### config.mk
export PLATFORM = ihp-sg13g2
export DESIGN_NAME = data_mem_ctrl
export DESIGN_NICKNAME = d
export VERILOG_FILES = /design/src/rtl/data_mem_ctrl.sv
export SDC_FILE = /design/constraint.sdc
export NUM_CORES = 2
export LEC_CHECK = 0
export BUFFER_PORTS_ARGS = -buffer_cell sg13g2_buf_1
export CORE_AREA = 22 22 565 568
export DETAILED_ROUTE_END_ITERATION = 8
export DIE_AREA = 0 0 587 590
export HOLD_SLACK_MARGIN = 0.03
export PLACE_DENSITY = 0.82
export SLEW_MARGIN = 20
export SYNTH_ARGS = -nofsm -noshare
export SYNTH_HDL_FRONTEND = slang
export SYNTH_SLANG_ARGS = --single-unit
### constraint.sdc
create_clock -name Clk -period 1.7 [get_ports Clk]
set_input_delay 0.17 -clock Clk [delete_from_list [all_inputs] [get_ports Clk]]
set_output_delay 0.17 -clock Clk [all_outputs]
set_load 0.01 [all_outputs]
### src/rtl/data_mem_ctrl.sv
// Data-memory controller: wait-state sequenced single-port RAM access with registered read data.
// Optional sticky out-of-range flag AddrErr is enabled by defining MEM_BOUNDS_CHECK_EN.
module data_mem_ctrl #(
   parameter int WIDTH       = 8,
   parameter int ADDR_W      = 8,
   parameter int DEPTH       = 256,
   parameter int WAIT_CYCLES = 2
) (
   input  logic              Clk,
   input  logic              Rst,
   input  logic [ADDR_W-1:0] ARout,
   input  logic [WIDTH-1:0]  BusOut,
   input  logic              MemRd,
   input  logic              MemWr,
   output logic [WIDTH-1:0]  DataOut,
   output logic              Busy,
   output logic              Done
`ifdef MEM_BOUNDS_CHECK_EN
   ,output logic             AddrErr
`endif
);

   typedef enum logic [1:0] {
      S_IDLE,
      S_WAIT,
      S_ACCESS,
      S_DONE
   } state_t;

   localparam logic [3:0] WAIT_INIT = 4'(WAIT_CYCLES);

   state_t            state_q;
   logic [3:0]        waitCnt_q;
   logic [ADDR_W-1:0] addr_q;
   logic [WIDTH-1:0]  wdata_q;
   logic [WIDTH-1:0]  dataOut_q;
   logic              isWrite_q;
   logic              busy_q;
   logic              done_q;
`ifdef MEM_BOUNDS_CHECK_EN
   logic              addrErr_q;
`endif

   logic [WIDTH-1:0]  mem [DEPTH];

   logic              addrInRange_d;
   logic              reqInRange_d;
   logic              ramWrEn_d;

   always_comb begin
      addrInRange_d = int'(addr_q) < DEPTH;
      reqInRange_d  = int'(ARout) < DEPTH;
      ramWrEn_d     = !Rst && (state_q == S_ACCESS) && isWrite_q && addrInRange_d;
   end

   // RAM contents survive reset; the write enable is blocked by Rst so an aborted write never lands.
   always_ff @(posedge Clk) begin
      if (ramWrEn_d) begin
         mem[addr_q] <= wdata_q;
      end
   end

   always_ff @(posedge Clk) begin
      if (Rst) begin
         state_q   <= S_IDLE;
         waitCnt_q <= '0;
         addr_q    <= '0;
         wdata_q   <= '0;
         dataOut_q <= '0;
         isWrite_q <= 1'b0;
         busy_q    <= 1'b0;
         done_q    <= 1'b0;
`ifdef MEM_BOUNDS_CHECK_EN
         addrErr_q <= 1'b0;
`endif
      end else begin
         case (state_q)
            S_IDLE: begin
               done_q <= 1'b0;
               if (MemRd || MemWr) begin
                  // Write wins a collision; address and data are frozen here for the whole access.
                  addr_q    <= ARout;
                  wdata_q   <= BusOut;
                  isWrite_q <= MemWr;
                  busy_q    <= 1'b1;
`ifdef MEM_BOUNDS_CHECK_EN
                  if (reqInRange_d) begin
                     addrErr_q <= 1'b0;
                  end
`endif
                  if (WAIT_CYCLES == 0) begin
                     state_q   <= S_ACCESS;
                     waitCnt_q <= '0;
                  end else begin
                     state_q   <= S_WAIT;
                     waitCnt_q <= WAIT_INIT;
                  end
               end
            end
            S_WAIT: begin
               if (waitCnt_q == 4'd1) begin
                  state_q   <= S_ACCESS;
                  waitCnt_q <= '0;
               end else begin
                  waitCnt_q <= waitCnt_q - 4'd1;
               end
            end
            S_ACCESS: begin
               state_q <= S_DONE;
               busy_q  <= 1'b0;
               done_q  <= 1'b1;
               if (!isWrite_q) begin
                  dataOut_q <= addrInRange_d ? mem[addr_q] : '0;
               end
`ifdef MEM_BOUNDS_CHECK_EN
               if (!addrInRange_d) begin
                  addrErr_q <= 1'b1;
               end
`endif
            end
            S_DONE: begin
               state_q <= S_IDLE;
               done_q  <= 1'b0;
            end
            default: begin
               state_q <= S_IDLE;
               busy_q  <= 1'b0;
               done_q  <= 1'b0;
            end
         endcase
      end
   end

   always_comb begin
      DataOut = dataOut_q;
      Busy    = busy_q;
      Done    = done_q;
`ifdef MEM_BOUNDS_CHECK_EN
      AddrErr = addrErr_q;
`endif
   end

endmodule

## After elaboration in Yosys (flattened, before gate mapping)

Memory sizes are Yosys's and may differ from the RTL's. A register that Yosys moved wholly into a read port is not among the register bits.
Cells that the tools add are included.

- Register bits after elaboration: 25
- Output and inout bits: 10
- Bits in writable memories: 2,048
- Memories kept: 1
- Input bits: 20
- Word-level logic and storage cells: 41

- Add/sub/neg operators: 1
- Mux-type cells: 11
- Eq/ne operators: 6
- Bitwise gates (word level): 1
- Reductions and logical operators: 14

Memories:

| memory | words | width | rd ports | clocked after memory_dff | wr ports | RTL line | RTL |
|---|---|---|---|---|---|---|---|
| mem | 256 | 8 | 1 | 1 | 1 | 44 | `logic [WIDTH-1:0] mem [DEPTH];` |

Operator list:

| operator | count |
|---|---|
| $reduce_and 2->1 | 5 |
| $mux 4 | 2 |
| $pmux 2 s4 | 1 |
| $pmux 4 s2 | 1 |
| $reduce_bool 2->1 | 3 |
| $eq 2x2->1 const B | 2 |
| $eq 4x1->1 const B | 1 |
| $mux 2 | 2 |
| $ne 2x2->1 const B | 2 |
| $pmux 1 s2 | 2 |
| $sub 4x1->4 const B | 1 |
| $mux 1 | 3 |
| $eq 2x1->1 const B | 1 |
| $logic_and 1x1->1 | 2 |
| $logic_not 2->1 | 1 |
| $reduce_or 2->1 | 1 |
| $logic_not 1->1 | 1 |
| $logic_or 1x1->1 | 1 |
| $not 1->1 | 1 |

## Longest topological paths before layout

- Word-level depth: 5
- Gate-level depth with buffers: 14
- Mapped depth without buffers: 8

## Worst setup path before layout

OpenSTA, ideal clock, no wires.

- Path kind: register to register
- Start point: reg addr_q[1]
- End point: reg dataOut_q[4], in the netlist DataOut[4], read port of mem
- Stages on the path, launching flop included: 10
- Data arrival time: 1.467 ns
- Slack: 0.110 ns
- Required time: 1.577 ns
- Period minus slack after synthesis: 1.590 ns
- Buffers on the path: 4
- Library setup time: 0.123 ns
- Cells stage by stage: dfrbpq_1 > buf_4 > buf_8 > buf_4 > buf_4 > mux4_1 > mux4_1 > a221oi_1 > and4_1 > a21oi_1

RTL lines:

| what | RTL line | RTL |
|---|---|---|
| start: declaration | 34 | `logic [ADDR_W-1:0] addr_q;` |
| start signal: assignment | 82 | `addr_q <= ARout;` |
| end: declaration | 36 | `logic [WIDTH-1:0] dataOut_q;` |

==> qor.txt <==
sequential fraction of the synthesis area: 56.2%
worst-margin pin slew: 0.474 ns
iteration count of the initial detailed-routing pass: 6
CTS clk-pin slew, worst paths: 0.03 ns
fraction of layout cells with a size suffix above 1: 16.5%
Clock Latency Late Sink: 0.46 ns
Worst Path Arrival: 2.43 ns
first-pass GRT wire length: 596,000 µm
Hold Crit Class: input port to flip-flop
# Taps: 0
outcome: finished with violations
Die Area: 346,000 µm²
Synth Cell Area: 181,000 µm²
CTS Sinks: 2,081
top cells by count, synth: mux2_1 (2,099), dfrbpq_1 (2,081), mux4_1 (505), buf_1 (270), buf_8 (244)
top cell type's share of synthesized area: 56.2%
initial antenna violation count: 5
area grow syn2layout: 24.6%
critical path buffer and inverter count: 3
slowest CP cell: o21ai_1
Comb pwr share: 7.1%
Starting Density: 61.4%
PnR worst setup slack: -0.427 ns
power per cell area: 537 nW/µm²
most frequent cell after synthesis: mux2_1
max-cap violations: 0
CP endpoint kind: flip-flop
violated checks: max-fanout violations, negative setup slack
DP Wirelength: 311,000 µm
Sw Ratio: 16.5%
clock buffer depth: 4
CP max FO: 8
Power, Total: 121 mW
aggregate global-route resource usage: 15.3%
pins over their fanout limit: 2
clock root buffer: buf_16
WL final: 429,000 µm
Seq. cell area: 102,000 µm²
count of state elements after synthesis: 2,081
synth unique cells: 38
Util after Layout: 76.5%
Die W: 587 µm
VDD IR-drop max: 10.7 mV
Synth area leader: dfrbpq_1
Final Max Slew Viols: 0
Int Power: 101 mW
Clock power frac: 38.0%
total leakage power: 6510 nW
# H-tree levels: 6
cell mode on critical path: buf_16
vias in the first global route: 67,548
Cells after Synth: 6,605
Ys Warns: 1
RSZ-0062 raised after global routing: yes
Top FF cell, synth: dfrbpq_1
P_sw: 20.0 mW
vias: 65,885
largest net degree at the start of global routing: 17
GR Overflow Total: 0
Tcrit/Tclk final: 125%
startpoint types: flip-flop
final setup fails: 2,014
# fillers: 9,609
crit-path cells: buf_16 > buf_16 > buf_8 > mux4_1 > o21ai_1 > nand4_1 > or4_1 > nor4_2 > a21oi_1
CTS buffer count: 342
fmax: 470 MHz
average cell area after synthesis: 27.5 µm²
Reg power frac: 54.9%
CP max stage delay: 0.34 ns
core area: 296,000 µm²
Die H: 590 µm
CTS tree: done
CP delay by family, top: simple AND/OR/NAND/NOR gates
gpl congestion: 0.631
ranking of synthesized cells by area: dfrbpq_1 (56%), mux2_1 (21%), mux4_1 (11%)
skew final: 0.0139 ns
IO Count: 30
Row Count: 144
multi-input logic area: 68,200 µm²
Slew headroom: 81.1%
fin crit period: 2.13 ns
# DRC: 0
WS Path Type: flip-flop to flip-flop
DR vias/cell: 6.65
drt wl/cell: 43.3 µm
Nets: 9,905
CP required: 2.00 ns
DRT iter0 DRCs: 5,305
IO Port Bufs: 29
final hold vios: 0
remaining antenna violation count: 0
## cells in the final DEF, fill, tap and decap left out, types with 3 or more instances in the layout
cell / Yosys / layout
nor3_1: 15 / 12
a221oi_1: 32 / 32
dlygate4sd3_1: 0 / 19
and4_1: 8 / 7
nand4_1: 17 / 17
a21o_1: 3 / 3
antennanp: 0 / 3
mux4_1: 505 / 505
mux2_2: 0 / 3
nor2b_1: 20 / 18
nor3_2: 2 / 5
a21oi_1: 71 / 63
mux2_1: 2099 / 2096
buf_8: 244 / 471
nand3_1: 62 / 62
and3_1: 8 / 7
nand2_1: 172 / 113
nor4_2: 0 / 4
buf_16: 8 / 438
nand3b_1: 4 / 4
tiehi: 1 / 2081
dfrbpq_1: 2081 / 2077
a21oi_2: 0 / 8
o21ai_1: 137 / 137
and2_1: 24 / 17
or4_1: 4 / 4
dfrbpq_2: 0 / 4
buf_4: 212 / 154
inv_1: 12 / 12
nor2b_2: 1 / 3
buf_1: 270 / 686
or2_1: 7 / 6
buf_2: 72 / 252
nor2_2: 75 / 128
nand2_2: 83 / 142
nand2b_1: 123 / 119
nand2b_2: 0 / 4
and2_2: 7 / 14
nor2_1: 110 / 57
a22oi_1: 107 / 107
## area by class of cell
cell class	count	area share [%]
tie	2081	6.68
multi-input combinational	3703	30.2
antenna	3	0.00722
clock buffer	358	7.18
sequential	2081	45.1
timing repair buffer	1662	10.9
clock inverter	1	0.00241
inverter	14	0.0425
## worst paths after layout
| path | cells past startpoint | to | start | slack (ns) |
|---|---|---|---|---|
| setup / recovery | 9 | DataOut[3]$_SDFFE_PP0P_ | addr_q[1]$_SDFFE_PP0P_ | -0.43 |
| hold / removal | 3 | Done$_SDFFE_PP0P_ | Rst | 0.24 |
| setup reg to reg | 9 | DataOut[3]$_SDFFE_PP0P_ | addr_q[1]$_SDFFE_PP0P_ | -0.43 |
| hold reg to reg | 1 | mem[72][2]$_DFFE_PP_ | mem[72][2]$_DFFE_PP_ | 0.31 |
## kinds of logic after synthesis
| logic type | share of synthesized area (%) |
|---|---|
| flip-flops | 56.2 |
| multiplexers | 31.6 |
| buffers and inverters | 6.56 |
| AND/OR/NAND/NOR | 3.72 |
| AO/OA/AOI/OAI | 1.96 |
| other | 0.00400 |
## metrics by stage
| step | cells | area [µm²] | setup TNS (ns) | setup slack, ns | hold WS (ns) |
|---|---|---|---|---|---|
| after global routing | 9903 | 226000 | -260.69 | -0.503 | 0.0763 |
| after global placement | 9447 | 206000 | -256.05 | -0.510 | 0.293 |
| after floorplan | 8685 | 197000 | 0 | 0.110 | 0.271 |
| after detailed placement | 9450 | 206000 | -310.40 | -0.565 | 0.307 |
| after CTS | 9859 | 224000 | -84.40 | -0.293 | 0.0429 |
| final | 9903 | 226000 | -169.58 | -0.427 | 0.238 |
## tightest hold or removal path, cell delays in order
cell	delay, ns
buf_1	0.07
buf_1	0.26
nor2_1	0.12
## layer usage
| layer | part of all wire [%] | vias to the layer above | GRT usage [%] | wire length, µm |
|---|---|---|---|---|
| Metal1 | - | 30767 | - | - |
| Metal2 | 49 | 31950 | 36.3 | 212000 |
| Metal5 | 0.70 | - | 0.214 | 3000 |
| Metal4 | 7.6 | 229 | 2.07 | 32700 |
| Metal3 | 42 | 2939 | 23.8 | 181000 |
## state kept, by name (all words and copies together), names as in the netlist
register and flops:
isWrite_q 1, Done 1, waitCnt_q 4, mem 2048, addr_q 8, DataOut 8, state_q 2, wdata_q 8
Busy 1
## timing repair
action / 4_1_cts / 5_1_grt
setup endpoints to repair: 2047 / 2049
endpoints found under the hold margin: 21 / 0
hold buffers: 19 / 0
gates resized for setup: 199 / 219
pin swaps: 58 / 78
setup buffers: 34 / 45
## power by group through the flow
stage	sequential (mW)	clock (mW)	combinational (mW)
2_1_floorplan	67.1	0	5.21
3_3_place_gp	67.1	0	7.74
3_5_place_dp	67.1	0	7.86
4_1_cts	66.6	45.8	8.15
5_1_grt	66.6	47.6	8.93
6_report	66.6	46.2	8.58
Power figures use the tool's default switching activity.
